**config.mk**
```make
export PLATFORM = asap7
export DESIGN_NAME = rf_wb_arbiter_flat
export DESIGN_NICKNAME = d
export VERILOG_FILES = /design/src/rtl/rf_wb_pkg.sv /design/src/rtl/rf_wb_if.sv /design/src/rtl/wb_slot.sv /design/src/rtl/rf_wb_arbiter.sv /design/src/flat_wrapper.sv
export SDC_FILE = /design/constraint.sdc
export NUM_CORES = 1
export LEC_CHECK = 0
export ABC_AREA = 1
export BUFFER_PORTS_ARGS = -buffer_cell BUFx2_ASAP7_75t_R
export CORE_ASPECT_RATIO = 1.25
export CORE_MARGIN = 1
export CORE_UTILIZATION = 35
export CORNER = BC
export CTS_CLUSTER_DIAMETER = 30
export DETAILED_ROUTE_END_ITERATION = 6
export GPL_TIMING_DRIVEN = 0
export PLACE_DENSITY = 0.61
export SYNTH_ARGS = -nofsm -noshare
export SYNTH_HDL_FRONTEND = slang
export SYNTH_SLANG_ARGS = --single-unit
export TNS_END_PERCENT = 5
```
**constraint.sdc**
```tcl
# times in ps, capacitances in fF
create_clock -name clk -period 320 [get_ports clk]
set_input_delay 16 -clock clk [delete_from_list [all_inputs] [get_ports clk]]
set_output_delay 16 -clock clk [all_outputs]
set_load 1 [all_outputs]
```
**src/rtl/rf_wb_pkg.sv**
```systemverilog
// Shared types and defaults for the register-file write-back arbiter.
// Source ids double as the write-data mux select encoding.
package rf_wb_pkg;

  localparam int XLEN = 32;
  localparam int RA_W = 5;

  typedef logic src_t;
  localparam src_t SRC_ALU = 1'b0;
  localparam src_t SRC_LD  = 1'b1;

  typedef struct packed {
    logic            full;
    logic [RA_W-1:0] rd;
    logic [XLEN-1:0] data;
  } slot_t;

endpackage

```
**src/rtl/rf_wb_if.sv**
```systemverilog
// Producer-side handshakes and register-file write port of the write-back arbiter.
// The master side is the environment (producers + register file); the slave side is the arbiter.
interface rf_wb_if #(
  parameter int XLEN = rf_wb_pkg::XLEN,
  parameter int RA_W = rf_wb_pkg::RA_W
);

  logic            alu_valid;
  logic [RA_W-1:0] alu_rd;
  logic [XLEN-1:0] alu_data;
  logic            alu_ready;
  logic            ld_valid;
  logic [RA_W-1:0] ld_rd;
  logic [XLEN-1:0] ld_data;
  logic            ld_ready;
  logic            rf_we;
  logic [RA_W-1:0] rf_waddr;
  logic            wd_sel;
  logic [XLEN-1:0] wd_data0;
  logic [XLEN-1:0] wd_data1;
  logic            wb_busy;

  modport master (
    output alu_valid, alu_rd, alu_data, ld_valid, ld_rd, ld_data,
    input  alu_ready, ld_ready, rf_we, rf_waddr, wd_sel, wd_data0, wd_data1, wb_busy
  );

  modport slave (
    input  alu_valid, alu_rd, alu_data, ld_valid, ld_rd, ld_data,
    output alu_ready, ld_ready, rf_we, rf_waddr, wd_sel, wd_data0, wd_data1, wb_busy
  );

endinterface

```
**src/rtl/wb_slot.sv**
```systemverilog
// One-entry write-back buffer for a single producer.
// Requests to x0 are accepted but never stored; a refill on the draining edge wins.
module wb_slot
  import rf_wb_pkg::*;
(
  input  logic            clk,
  input  logic            rst_n,
  input  logic            valid,
  input  logic [RA_W-1:0] rd,
  input  logic [XLEN-1:0] data,
  input  logic            grant,
  output logic            ready,
  output logic            fill,
  output slot_t           slot
);

  // Ready looks only at registered state so it never combinationally follows valid.
  assign ready = !slot.full || grant;
  assign fill  = valid && ready && (rd != '0);

  always_ff @(posedge clk or negedge rst_n) begin
    if (!rst_n) begin
      slot <= '0;
    end else if (fill) begin
      // NOTE: sequential state uses non-blocking assignments so every flop samples pre-edge values.
      slot <= '{full: 1'b1, rd: rd, data: data};
    end else if (grant) begin
      slot.full <= 1'b0;
    end
  end

endmodule

```
**src/rtl/rf_wb_arbiter.sv**
```systemverilog
// Two-source write-back arbiter: oldest-first grant, round-robin on a same-edge tie,
// registered write enable, address, mux select and mux data inputs.
module rf_wb_arbiter
  import rf_wb_pkg::*;
#(
  parameter int XLEN = rf_wb_pkg::XLEN,
  parameter int RA_W = rf_wb_pkg::RA_W
) (
  input logic    clk,
  input logic    rst_n,
  rf_wb_if.slave bus
);

  slot_t alu_slot, ld_slot;
  logic  alu_fill, ld_fill;
  logic  alu_grant, ld_grant;
  logic  ld_older, age_tie;
  src_t  last_grant, tie_winner;

  logic            rf_we_q, wd_sel_q;
  logic [RA_W-1:0] rf_waddr_q;
  logic [XLEN-1:0] wd_data0_q, wd_data1_q;

  wb_slot u_alu_slot (
    .clk   (clk),
    .rst_n (rst_n),
    .valid (bus.alu_valid),
    .rd    (bus.alu_rd),
    .data  (bus.alu_data),
    .grant (alu_grant),
    .ready (bus.alu_ready),
    .fill  (alu_fill),
    .slot  (alu_slot)
  );

  wb_slot u_ld_slot (
    .clk   (clk),
    .rst_n (rst_n),
    .valid (bus.ld_valid),
    .rd    (bus.ld_rd),
    .data  (bus.ld_data),
    .grant (ld_grant),
    .ready (bus.ld_ready),
    .fill  (ld_fill),
    .slot  (ld_slot)
  );

  always_comb begin
    // NOTE: every combinational output gets a default first so no path can infer a latch.
    alu_grant  = 1'b0;
    ld_grant   = 1'b0;
    tie_winner = ~last_grant;
    if (alu_slot.full && ld_slot.full) begin
      ld_grant  = age_tie ? (tie_winner == SRC_LD) : ld_older;
      alu_grant = !ld_grant;
    end else begin
      alu_grant = alu_slot.full;
      ld_grant  = ld_slot.full;
    end
  end

  // Age is only meaningful while both slots are full; it is refreshed on every fill
  // that lands next to an entry that stays behind.
  always_ff @(posedge clk or negedge rst_n) begin
    if (!rst_n) begin
      ld_older <= 1'b0;
      age_tie  <= 1'b0;
    end else if (alu_fill && ld_fill) begin
      age_tie <= 1'b1;
    end else if (alu_fill && ld_slot.full && !ld_grant) begin
      age_tie  <= 1'b0;
      ld_older <= 1'b1;
    end else if (ld_fill && alu_slot.full && !alu_grant) begin
      age_tie  <= 1'b0;
      ld_older <= 1'b0;
    end
  end

  always_ff @(posedge clk or negedge rst_n) begin
    if (!rst_n) begin
      // NOTE: data registers are reset too, so the mux inputs are defined right after reset.
      rf_we_q    <= 1'b0;
      rf_waddr_q <= '0;
      wd_sel_q   <= SRC_ALU;
      wd_data0_q <= '0;
      wd_data1_q <= '0;
      last_grant <= SRC_LD;
    end else if (alu_grant || ld_grant) begin
      rf_we_q    <= 1'b1;
      rf_waddr_q <= ld_grant ? ld_slot.rd : alu_slot.rd;
      wd_sel_q   <= ld_grant ? SRC_LD : SRC_ALU;
      last_grant <= ld_grant ? SRC_LD : SRC_ALU;
      if (ld_grant) wd_data1_q <= ld_slot.data;
      else          wd_data0_q <= alu_slot.data;
    end else begin
      rf_we_q <= 1'b0;
    end
  end

  assign bus.rf_we    = rf_we_q;
  assign bus.rf_waddr = rf_waddr_q;
  assign bus.wd_sel   = wd_sel_q;
  assign bus.wd_data0 = wd_data0_q;
  assign bus.wd_data1 = wd_data1_q;
  assign bus.wb_busy  = alu_slot.full || ld_slot.full || rf_we_q;

endmodule

```
**src/flat_wrapper.sv**
```systemverilog
// flat-port wrapper written by rule: the top's interface ports become plain ports
module rf_wb_arbiter_flat import rf_wb_pkg::*;
#(
  parameter int XLEN = rf_wb_pkg::XLEN,
  parameter int RA_W = rf_wb_pkg::RA_W
)
  (clk, rst_n, bus_alu_valid, bus_alu_rd, bus_alu_data, bus_ld_valid, bus_ld_rd, bus_ld_data, bus_alu_ready, bus_ld_ready, bus_rf_we, bus_rf_waddr, bus_wd_sel, bus_wd_data0, bus_wd_data1, bus_wb_busy);
  rf_wb_if #(.XLEN(XLEN), .RA_W(RA_W)) bus_i ();
  input logic clk;
  input logic rst_n;
  input wire logic [$bits(bus_i.alu_valid)-1:0] bus_alu_valid;
  input wire logic [$bits(bus_i.alu_rd)-1:0] bus_alu_rd;
  input wire logic [$bits(bus_i.alu_data)-1:0] bus_alu_data;
  input wire logic [$bits(bus_i.ld_valid)-1:0] bus_ld_valid;
  input wire logic [$bits(bus_i.ld_rd)-1:0] bus_ld_rd;
  input wire logic [$bits(bus_i.ld_data)-1:0] bus_ld_data;
  output wire logic [$bits(bus_i.alu_ready)-1:0] bus_alu_ready;
  output wire logic [$bits(bus_i.ld_ready)-1:0] bus_ld_ready;
  output wire logic [$bits(bus_i.rf_we)-1:0] bus_rf_we;
  output wire logic [$bits(bus_i.rf_waddr)-1:0] bus_rf_waddr;
  output wire logic [$bits(bus_i.wd_sel)-1:0] bus_wd_sel;
  output wire logic [$bits(bus_i.wd_data0)-1:0] bus_wd_data0;
  output wire logic [$bits(bus_i.wd_data1)-1:0] bus_wd_data1;
  output wire logic [$bits(bus_i.wb_busy)-1:0] bus_wb_busy;
  assign bus_i.alu_valid = bus_alu_valid;
  assign bus_i.alu_rd = bus_alu_rd;
  assign bus_i.alu_data = bus_alu_data;
  assign bus_i.ld_valid = bus_ld_valid;
  assign bus_i.ld_rd = bus_ld_rd;
  assign bus_i.ld_data = bus_ld_data;
  assign bus_alu_ready = bus_i.alu_ready;
  assign bus_ld_ready = bus_i.ld_ready;
  assign bus_rf_we = bus_i.rf_we;
  assign bus_rf_waddr = bus_i.rf_waddr;
  assign bus_wd_sel = bus_i.wd_sel;
  assign bus_wd_data0 = bus_i.wd_data0;
  assign bus_wd_data1 = bus_i.wd_data1;
  assign bus_wb_busy = bus_i.wb_busy;
  rf_wb_arbiter #(.XLEN(XLEN), .RA_W(RA_W)) u_core (.clk(clk), .rst_n(rst_n), .bus(bus_i));
endmodule
```
# Word-level counts from Yosys, hierarchy flattened
# Cells that the tools add are included.
# W data, S select, Z words.
[word_totals] regBits=150 in_bits=78 output_inout_bits=74
[op_classes] n_mux=14 reduce_logical=29 bitwise_logic=3
[op_table] op="$mux W1" count=13
[op_table] op="$logic_and A1 B1 Y1" count=10
[op_table] op="$reduce_bool A5 Y1" count=2
[op_table] op="$reduce_and A2 Y1" count=3
[op_table] op="$reduce_bool A2 Y1" count=3
[op_table] op="$logic_not A1 Y1" count=5
[op_table] op="$logic_or A1 B1 Y1" count=5
[op_table] op="$mux W5" count=1
[op_table] op="$not A1 Y1" count=3
[op_table] op="$reduce_bool A3 Y1" count=1

# Depth between registers and ports, before layout
# Gate-level depths: netlist of run 1.
[logic_depth] depth_word=11 depth_mapped=9 mapped_depth_nobuf=6

# Cells and area by module
# From an unflattened synthesis of run 1, not the netlist that was laid out.
[hier_totals] hier_cells=826 hier_area_um2=114.934
[modules_own_cells] module="rf_wb_arbiter" cells_per_inst=418 seq_area_each_um2=28.052 n_inst=1 area_each_um2=59.209
[modules_own_cells] module="wb_slot" cells_per_inst=204 seq_area_each_um2=14.405 n_inst=2 area_each_um2=27.862

# Worst setup path before layout of run 1
# OpenSTA, ideal clock, no wires.
[synth_path] kind="register -> register" startpoint="register u_core.age_tie" endpoint="register u_core.wd_data1_q[21] (netlist: u_core.bus.wd_data1[21])" required_ps=305.4 synth_period_minus_slack_ps=187.9 stages_incl_launch_ff=7 arrival_time_ps=173.2 path_slack_ps=132.1 path_cell_list="DFFASRHQNx1 > NAND2x2 > OAI21x1 > AOI21x1 > BUFx3 > BUFx3 > OA21x2"
[synth_via] elab_chain_cells=5 word_cells_on_any_way=6 classes_between="mux: 3; reduce/logical: 3"
[synth_rtl] element="from (decl)" line_no="rf_wb_arbiter.sv:17" rtl="logic ld_older, age_tie;"
[synth_rtl] element="from (signal assigned)" line_no="rf_wb_arbiter.sv:67" rtl="age_tie <= 1'b0;"
[synth_rtl] element="from (signal assigned)" line_no="rf_wb_arbiter.sv:69" rtl="age_tie <= 1'b1;"
[synth_rtl] element="from (signal assigned)" line_no="rf_wb_arbiter.sv:71" rtl="age_tie <= 1'b0;"
[synth_rtl] element="$mux W1 *" line_no="rf_wb_arbiter.sv:54" rtl="ld_grant = age_tie ? (tie_winner == SRC_LD) : ld_older;"
[synth_rtl] element="$logic_not A1 Y1" line_no="rf_wb_arbiter.sv:55" rtl="alu_grant = !ld_grant;"
[synth_rtl] element="$mux W1" line_no="rf_wb_arbiter.sv:53" rtl="if (alu_slot.full && ld_slot.full) begin"
[synth_rtl] element="$logic_or A1 B1 Y1" line_no="rf_wb_arbiter.sv:88" rtl="end else if (alu_grant || ld_grant) begin"
[synth_rtl] element="$reduce_and A2 Y1 (no source line) *"
[synth_rtl] element="to (signal assigned)" line_no="rf_wb_arbiter.sv:93" rtl="if (ld_grant) wd_data1_q <= ld_slot.data;"
[synth_rtl] element="to (decl)" line_no="rf_wb_arbiter.sv:22" rtl="logic [XLEN-1:0] wd_data0_q, wd_data1_q;"
# Mark *: on every way between the ends. The rest lies on a longest branch, timed or not.
# A chain may end at the register's enable or synchronous reset.

# Worst setup path after layout of run 1
[layout_path] startpoint="register u_core.age_tie" endpoint="register u_core.u_alu_slot.slot[29] (netlist name)"
[layout_via] elab_chain_cells=6
[layout_rtl] element="$mux W1" line_no="rf_wb_arbiter.sv:54"
[layout_rtl] element="$logic_not A1 Y1" line_no="rf_wb_arbiter.sv:55"
[layout_rtl] element="$mux W1" line_no="rf_wb_arbiter.sv:53"
[layout_rtl] element="$logic_or A1 B1 Y1" line_no="wb_slot.sv:18" rtl="assign ready = !slot.full || grant;"
[layout_rtl] element="$logic_and A1 B1 Y1 (2 in series)" line_no="wb_slot.sv:19" rtl="assign fill = valid && ready && (rd != '0);"
[layout_rtl] element="to (signal assigned)" line_no="wb_slot.sv:26" rtl="slot <= '{full: 1'b1, rd: rd, data: data};"
[layout_rtl] element="to (decl)" line_no="wb_slot.sv:14" rtl="output slot_t slot"
# No other way between the ends.

==> run summary, run 1 <==
GR Util All Layers -> 7.55%
Hold Startpoint -> bus_ld_data[25]
R2R Setup Slk -> 100 ps
Vias in the first global route -> 7050
Final period utilization -> 68.6%
Reg-to-Reg End -> u_core.u_alu_slot.slot[29]$_DFFE_PN0P_
Reg clk slew, reported paths -> 12 ps
Final-stage net count -> 1286
Static leakage -> 0.0694 uW
Largest net degree at the start of global routing -> 46
Post-CTS Hold Buffers -> 216
Row Count -> 69
Worst hold slack -> 2.65 ps
Clock root buffer -> BUFx4
Max-Cap Viols -> 0
Worst Clk Skew -> 3.87 ps
Avg Inst Size Synth -> 0.164 um2
Clock Sinks -> 150
Hold Fails Final Rpt -> 0
Buf+Inv Stages, Crit Path -> 4
Hold Path End -> u_core.u_ld_slot.slot[25]$_DFFE_PN0P_
First-pass GRT wire length -> 3.38 mm
# Post-CTS Setup Buffers -> 0
Bufs on Longest Clock Path -> 2
Crit end category -> register
Most frequent cells after synthesis -> DFFASRHQNx1, NAND2x1, INVx1, OAI21x1, AOI21x1
CP top delay family -> buffers and inverters
Vias per cell -> 5.45
Post-synth top area cell -> DFFASRHQNx1
Critical path depth -> 10
Fmax -> 4.56 GHz
Final min period -> 220 ps
Slew Limit Headroom -> 58.6%
Count leader, synth -> DFFASRHQNx1
Setup_tns -> 0 ps
Yosys warns -> 1
Via count -> 7396
Register area share after synthesis -> 57.9%
Area grow syn2layout -> 49.1%
DRT iter0 DRCs -> 104
CP max-delay cell -> DFFASRHQNx1
Crit Reg-Reg Startpoint -> u_core.age_tie$_DFFE_PN0P_
Initial Utilization -> 35.3%
# diodes -> 0
Share of layout cells above drive strength 1 -> 45.4%
RSZ-0062 raised after global routing -> false
Worst hold path depth -> 6
Critical path class -> register to register
CORE AREA -> 279 um2
Total grt overflow -> 0
# DRC -> 0
Hold Crit Class -> input port to register
CTS resizes -> 0
Req. time, crit path -> 379 ps
CP startpoint kind -> register
Synth Flop Type -> DFFASRHQNx1
Worst Tran Pin Value -> 133 ps
Slew Viols, Final -> 0
Yosys reg bits -> 150
Port Buffers -> 151
Die X-Extent -> 17.0 um
Share of the synthesized area in the top cell type -> 57.9%
Crit-path max cell delay -> 58 ps
ANT nets after route -> 0
Hpwl dp -> 1.46 mm
Height of the die -> 20.7 um
Final-report setup violation count -> 0
Io pins -> 152
Mapped Area -> 98.2 um2
Num CTS Buffers -> 17
Clock network latency to the later pin of the worst-skew pair -> 63 ps
Worst path cell trace -> NAND2x2, OAI21x1, NOR2x2, NOR2x1, BUFx6f, BUFx6f, NAND2x1, BUFx2, OAI21x1, BUFx2
Total iterations of the first detailed-routing run -> 3
Pwr dens -> 23600 nW/um2
Crit-path max FO -> 10
Reg2Reg Depth -> 10
VDD IR max -> 6340 uV
CP arrival -> 278 ps
Final Routed Wirelength -> 2.12 mm
Placer's final routability congestion estimate -> 0.525
Synth async-reset ratio -> 100%
Status -> complete, no violations
Wirelength per Cell -> 1.56 um
Syn Inst Count -> 600
Die area -> 352 um2
Number of H-tree levels -> 4
CTS tree -> done
Yosys cell types -> 21
Ranking of synthesized cells by area -> DFFASRHQNx1, OAI21x1, NAND2x1, AOI21x1, INVx1
## cell usage in the layout (no fill, tap or decap)
master and n:
OAI21x1 83, NOR2x2 2, BUFx4 1, INVx5 2, BUFx2 450, AO21x1 2, BUFx16f 3, AND3x1 5
INVx4 1, TIEHIx1 150, NAND2x1 106, BUFx8 1, INVx3 5, NOR3x1 2, BUFx4f 3, BUFx10 16
OR2x2 2, DFFASRHQNx1 150, INVx1 88, AND2x2 1, NAND2x2 12, BUFx6f 6, BUFx3 12, BUFx12f 3
AOI21x1 43, OA21x2 32, NOR2x1 37, BUFx12 2
## layout make-up
class | count | area [um2]
timing repair buffer | 440 | 32.8
tie | 150 | 6.56
fill | 1486 | 132
clock inverter | 6 | 0.510
buffer | 32 | 3.63
clock buffer | 25 | 4.37
tap | 138 | 4.02
inverter | 90 | 3.99
sequential | 150 | 56.9
multi-input combinational | 327 | 33.7
## state kept, by name (all words and copies together), names as in the netlist
register,count
u_core.u_alu_slot.slot,38
u_core.u_ld_slot.slot,38
u_core.bus.wd_data0,32
u_core.bus.wd_data1,32
u_core.bus.rf_waddr,5
u_core.age_tie,1
u_core.bus.rf_we,1
u_core.bus.wd_sel,1
u_core.last_grant,1
u_core.ld_older,1
## power breakdown
group	switching, uW	internal (uW)	leakage [uW]
sequential	178	1140	0.0177
clock	279	381	0.00441
combinational	781	706	0.0473
total	1240	2220	0.0694
## metal layers
layer | global-route usage, % | routed length (um)
M6 | 0 | 0
M4 | 3.16 | 175
M5 | 3.04 | 92
M2 | 15.5 | 763
M7 | 0 | 0
M3 | 15.4 | 1080
## stage by stage
stage | instance area, um2 | std cells | power, uW | setup WS [ps] | utilization [%]
final | 147 | 1358 | 3460 | 100 | 52.6
after global routing | 147 | 1358 | 3600 | 90.5 | 52.6
after detailed placement | 121 | 1041 | 2650 | 110 | 43.3
after CTS | 141 | 1288 | 3460 | 101 | 50.7
after floorplan | 105 | 749 | 2280 | 132 | -
after global placement | 120 | 1038 | 2640 | 38.4 | 43.0
## kinds of logic (layout without fill, tap and decap cells)
group / after synthesis / after routing / synth area share [%]
AO/OA/AOI/OAI: 160 / 160 / 18.5
buffers and inverters: 122 / 593 / 7.76
other: 1 / 150 / 0.0445
flip-flops: 150 / 150 / 57.9
AND/OR/NAND/NOR: 167 / 167 / 15.9
## worst max-delay path by stage
stage                               start  slack [ps]                                      to
4_1_cts        u_core.age_tie$_DFFE_PN0P_         101  u_core.u_alu_slot.slot[25]$_DFFE_PN0P_
3_5_place_dp   u_core.age_tie$_DFFE_PN0P_         110     u_core.bus.wd_data1[28]$_DFFE_PN0P_
3_3_place_gp                        rst_n          38           u_core.last_grant$_DFFE_PN1P_
2_1_floorplan  u_core.age_tie$_DFFE_PN0P_         132     u_core.bus.wd_data1[21]$_DFFE_PN0P_
5_1_grt        u_core.age_tie$_DFFE_PN0P_          91  u_core.u_alu_slot.slot[29]$_DFFE_PN0P_
6_report       u_core.age_tie$_DFFE_PN0P_         100  u_core.u_alu_slot.slot[29]$_DFFE_PN0P_
## worst min-delay path, cell delays in order
cell	delay (ps)
BUFx2	10
BUFx2	12
BUFx2	14
NAND2x2	7
BUFx2	13
OAI21x1	5
Power figures use the tool's default switching activity.
==> inputs of run 2 (changes only) <==
- PLACE_DENSITY: 0.61 -> 0.63
- clock period: 320 -> 195 ps (I/O delays scaled with it)
==> run 2 against run 1 <==
The flow now finishes with violations (setup timing). Design area is 3.2% higher. Cell count is 2.9% higher. Critical path depth is 5 lower. Clock skew is 0.99 ps higher. Combinational power is 65% higher. Via count is 3.8% higher. Wire length is 7.7% higher. Register-to-register slack worse by 100 ps. Hold slack worse by 1.1 ps. Non-clock buffer count is 40 higher. Global-route usage hardly changed. Utilization is 1.7 points higher. Critical path type is now register to output port. Critical endpoint is now bus_alu_ready. Largest power group unchanged.
==> run summary, run 2 (synthesis gave the netlist of run 1 again) <==
ANT nets after route -> 0
Static leakage -> 0.0718 uW
Vias per cell -> 5.49
Hold Path End -> u_core.u_ld_slot.slot[36]$_DFFE_PN0P_
VDD IR max -> 9950 uV
Biggest regs -> u_core.u_alu_slot.slot x38, u_core.u_ld_slot.slot x38
Initial Utilization -> 35.3%
Reg clk slew, reported paths -> 11 ps
Final Power -> 5730 uW
Vias in the first global route -> 7056
Final core area utilization -> 54.3%
CTS tree -> done
Worst Tran Pin Value -> 106 ps
Fmax -> 5.03 GHz
Num CTS Buffers -> 17
DRT iter0 DRCs -> 102
Reg2Reg Depth -> 9
Crit end category -> output port
Area grow syn2layout -> 53.9%
CORE AREA -> 279 um2
Status -> finished, violations left
CP arrival -> 189 ps
Die area -> 352 um2
Total iterations of the first detailed-routing run -> 4
Final-stage net count -> 1326
# diodes -> 0
Share of layout cells above drive strength 1 -> 47.4%
Clock network latency to the later pin of the worst-skew pair -> 63 ps
Max-Cap Viols -> 0
Pwr dens -> 37900 nW/um2
Wirelength per Cell -> 1.63 um
R2R Setup Slk -> -2 ps
Bufs on Longest Clock Path -> 2
# DRC -> 0
Slew Limit Headroom -> 67.0%
Commonest non-fill, non-tap cell in the layout -> BUFx2
Height of the die -> 20.7 um
Placer's final routability congestion estimate -> 0.539
First-pass GRT wire length -> 3.41 mm
Crit Reg-Reg Startpoint -> u_core.age_tie$_DFFE_PN0P_
Clock root buffer -> BUFx4
Hold Fails Final Rpt -> 0
Failing checks -> setup timing
Number of H-tree levels -> 4
Worst hold path depth -> 6
Hold Crit Class -> input port to register
Final Routed Wirelength -> 2.28 mm
Total grt overflow -> 0
Clock Sinks -> 150
Io pins -> 152
Worst Clk Skew -> 4.86 ps
Die X-Extent -> 17.0 um
Row Count -> 69
Port Buffers -> 151
GR Util All Layers -> 7.59%
Commonest non-fill, non-tap cells in the layout -> BUFx2, DFFASRHQNx1, TIEHIx1
Final worst slack -> -3.64 ps
Crit-path max FO -> 4
Pre-CTS WS -> -14.2 ps
Hpwl dp -> 1.46 mm
Hold Startpoint -> bus_ld_rd[4]
Critical path class -> register to output port
Via count -> 7675
Final period utilization -> 102%
RSZ-0062 raised after global routing -> true
Largest net degree at the start of global routing -> 55
Slew Viols, Final -> 0
CP startpoint kind -> register
Final min period -> 199 ps
Reg-to-Reg End -> u_core.u_ld_slot.slot[30]$_DFFE_PN0P_
Final-report setup violation count -> 9
Req. time, crit path -> 185 ps
-- run 2: report_power, final --
part	total, uW	internal (uW)	switching [uW]
registers	2160	1860	294
logic	2460	1170	1290
clock network	1100	652	452
-- run 2: timing repair --
| item | in CTS | in global routing |
|---|---|---|
| setup endpoints to repair | 78 | 133 |
| resized for setup | 13 | 21 |
| hold endpoints to repair | 189 | 50 |
| gates cloned | 0 | 0 |
| hold buffers | 217 | 93 |
| setup buffers | 11 | 5 |
| pin swaps | 5 | 13 |
-- run 2: how the worst max path moves through the flow --
| stage | from | endpoint | slack, ps |
|---|---|---|---|
| final | u_core.age_tie$_DFFE_PN0P_ | bus_alu_ready | -4 |
| after global routing | u_core.age_tie$_DFFE_PN0P_ | bus_alu_ready | -13 |
| after CTS | u_core.age_tie$_DFFE_PN0P_ | bus_alu_ready | -9 |
| after detailed placement | u_core.age_tie$_DFFE_PN0P_ | u_core.bus.wd_data1[29]$_DFFE_PN0P_ | -14 |
| after global placement | rst_n | u_core.last_grant$_DFFE_PN1P_ | -83 |
| after floorplan | u_core.age_tie$_DFFE_PN0P_ | u_core.bus.wd_data1[21]$_DFFE_PN0P_ | 7 |
-- run 2: critical path, cell delays in order (launching register included) --
cell	delay [ps]
DFFASRHQNx1	56
NAND2x2	15
OAI21x1	17
NOR2x2	16
INVx2	7
BUFx3	13
-- run 2: layout make-up --
cell class	instances	area [um2]
timing repair buffer	480	36.2
buffer	32	4.64
clock inverter	6	0.496
tap	138	4.02
tie	150	6.56
sequential	150	56.9
inverter	90	4.02
clock buffer	25	4.56
fill	1400	127
multi-input combinational	327	33.8
-- run 2: metrics by stage --
| step | TNS, ps | area, um2 | hold slack [ps] | instances |
|---|---|---|---|---|
| 4_1_cts | -150 | 143 | -17.7 | 1300 |
| 2_1_floorplan | 0 | 105 | -16.0 | 749 |
| 6_report | -12.2 | 151 | 1.55 | 1398 |
| 3_5_place_dp | -284 | 121 | 13.1 | 1041 |
| 5_1_grt | -216 | 151 | 0.475 | 1398 |
| 3_3_place_gp | -709 | 120 | 25.0 | 1038 |
-- run 2: routing by layer --
layer  vias to the layer above  track usage, %  wire, um  share of wire [%]
M6                           0               0         0                  0
M2                        4204            15.8       800                 35
M3                         370            16.0      1210                 53
M4                         101            2.61       176                7.7
M1                        3000               -         -                  -
M7                           -               0         0                  0
M5                           0            2.67        96                4.2
==> inputs of run 3 (changes only) <==
- ABC_AREA: 1 -> 0
- BUFFER_PORTS_ARGS: -buffer_cell BUFx2_ASAP7_75t_R -> default
- DONT_BUFFER_PORTS: default -> 1
- PLACE_DENSITY: 0.63 -> 0.61
==> run 3 against run 2 <==
Die area shrank 2.1%. Largest power group unchanged. Combinational power shrank 8.1%. Synthesized area shrank 2.3%. Total power shrank 3.0%. The flow still finishes with violations (setup timing).
==> run summary, run 3 <==
CP arrival -> 190 ps
Register area share after synthesis -> 59.3%
Post-route insts no fill -> 1309
Port Buffers -> 0
Max-Cap Viols -> 0
Post-synth top area cell -> DFFASRHQNx1
Synth Flop Type -> DFFASRHQNx1
Area grow syn2layout -> 46.1%
Avg Inst Size Synth -> 0.156 um2
Final instance area -> 140 um2
Final period utilization -> 102%
Final Routed Wirelength -> 2.35 mm
VDD IR max -> 9390 uV
R2R Setup Slk -> 0.4 ps
Row Count -> 68
Final min period -> 200 ps
Yosys cell types -> 22
Req. time, crit path -> 185 ps
Count leader, synth -> DFFASRHQNx1
CP startpoint kind -> register
Slew Limit Headroom -> 43.6%
Yosys reg bits -> 150
Final-stage net count -> 1239
Syn Inst Count -> 615
Critical path class -> register to output port
Total grt overflow -> 0
Reg clk slew, reported paths -> 13 ps
Height of the die -> 20.5 um
Clock root buffer -> BUFx4
Crit end category -> output port
Clock Sinks -> 150
Wirelength per Cell -> 1.80 um
DP Area -> 106 um2
Total iterations of the first detailed-routing run -> 3
Cells after DPL -> 900
Commonest non-fill, non-tap cells in the layout -> BUFx2, DFFASRHQNx1, TIEHIx1
Status -> finished, violations left
CORE AREA -> 271 um2
Slew Viols, Final -> 0
Hold Fails Final Rpt -> 0
Number of H-tree levels -> 4
Vias in the first global route -> 6446
Pre-CTS WS -> -15.9 ps
Clock network latency to the later pin of the worst-skew pair -> 65 ps
DRT iter0 DRCs -> 109
Most frequent cells after synthesis -> DFFASRHQNx1, INVx1, OA21x2, AO21x1, NAND2x1
Die X-Extent -> 16.8 um
Share of layout cells above drive strength 1 -> 48.3%
GR Util All Layers -> 7.49%
Num CTS Buffers -> 17
Crit-path max FO -> 6
Hpwl dp -> 1.40 mm
Bufs on Longest Clock Path -> 2
ANT nets after route -> 0
Wire length on M2 -> 831 um
Synth async-reset ratio -> 100%
Uppermost layer routed -> M5
Static leakage -> 0.0669 uW
Setup_tns -> -6.28 ps
RSZ-0062 raised after global routing -> true
# diodes -> 0
Initial Utilization -> 35.5%
Io pins -> 152
Failing checks -> setup timing
Fmax -> 5.01 GHz
WL M4 -> 209 um
Worst Clk Skew -> 7.08 ps
Worst Tran Pin Value -> 181 ps
Vias per cell -> 5.78
Largest net degree at the start of global routing -> 108
Yosys warns -> 1
# DRC -> 0
Ranking of synthesized cells by area -> DFFASRHQNx1, OA21x2, AO21x1, INVx1, NAND2x1
Via count -> 7562
First-pass GRT wire length -> 3.23 mm
Pwr dens -> 39600 nW/um2
Commonest non-fill, non-tap cell in the layout -> BUFx2
CTS tree -> done
Final-report setup violation count -> 2
Die area -> 345 um2
Mapped Area -> 96.0 um2
Placer's final routability congestion estimate -> 0.535
Hold Crit Class -> input port to register
Share of the synthesized area in the top cell type -> 59.3%
M3 routed WL -> 1.23 mm
Final worst slack -> -4.69 ps
Biggest regs -> u_core.u_alu_slot.slot x38, u_core.u_ld_slot.slot x38
run 3: area by class of cell:
cell class | count | area [um2]
repair buffers | 379 | 27.9
inverters | 115 | 5.03
multi-input cells | 312 | 30.5
plain buffers | 36 | 3.86
tie cells | 150 | 6.56
fillers | 1345 | 130
flip-flops and latches | 150 | 56.9
clock inverters | 5 | 0.394
well taps | 136 | 3.97
clock buffers | 26 | 5.06
run 3: path summary, 6_finish.rpt:
check                                                       from                                endpoint  depth (start not counted)
setup / recovery                      u_core.age_tie$_DFFE_PN0P_                           bus_alu_ready                          4
min in group asynchronous                                  rst_n      u_core.bus.wd_data1[9]$_DFFE_PN0P_                          5
hold / removal                                   bus_alu_data[2]   u_core.u_alu_slot.slot[2]$_DFFE_PN0P_                          6
setup reg to reg                      u_core.age_tie$_DFFE_PN0P_  u_core.u_alu_slot.slot[15]$_DFFE_PN0P_                          7
max in group asynchronous                                  rst_n           u_core.last_grant$_DFFE_PN1P_                          5
hold reg to reg            u_core.u_ld_slot.slot[31]$_DFFE_PN0P_     u_core.bus.wd_data1[31]$_DFFE_PN0P_                          1
run 3: power by group:
group	total (uW)	internal (uW)	switching, uW
Combinational	2260	1140	1110
Clock	1180	727	451
Sequential	2120	1870	250
run 3: cell families after synthesis:
logic type             share of synthesized area (%)
buffers and inverters                           8.99
other                                         0.0456
AOI/OAI and AO/OA                               20.7
DFF                                             59.3
and+or+nand+nor                                 11.0
run 3: worst max-delay path: stages, from the launching register on:
cell	delay (ps)
DFFASRHQNx1	46
BUFx3	19
NAND2x2	12
AO21x2	28
BUFx6f	17
run 3: metal layers:
metal | global-route usage (%) | up-vias
M1 | - | 2888
M2 | 15.3 | 4151
M3 | 15.8 | 429
M4 | 3.36 | 94
M5 | 2.23 | 0
M6 | 0 | 0
M7 | 0 | -
run 3: what timing repair did:
item | in CTS | in global routing
hold buffers | 189 | 183
endpoints found under the setup margin | 57 | 70
endpoints found under the hold margin | 228 | 74
gates cloned | 0 | 1
pin swaps | 0 | 3
setup buffers | 4 | 2
run 3: per-stage QoR:
stage / hold slack (ps) / total power (uW) / utilization, %
after CTS: -38.4 / 5450 / 46.7
after floorplan: -16.0 / 3800 / -
final: 2.77 / 5550 / 51.8
after detailed placement: 0.769 / 4040 / 39.3
after global routing: 0.0850 / 5750 / 51.8
after global placement: 1.06 / 4020 / 39.3
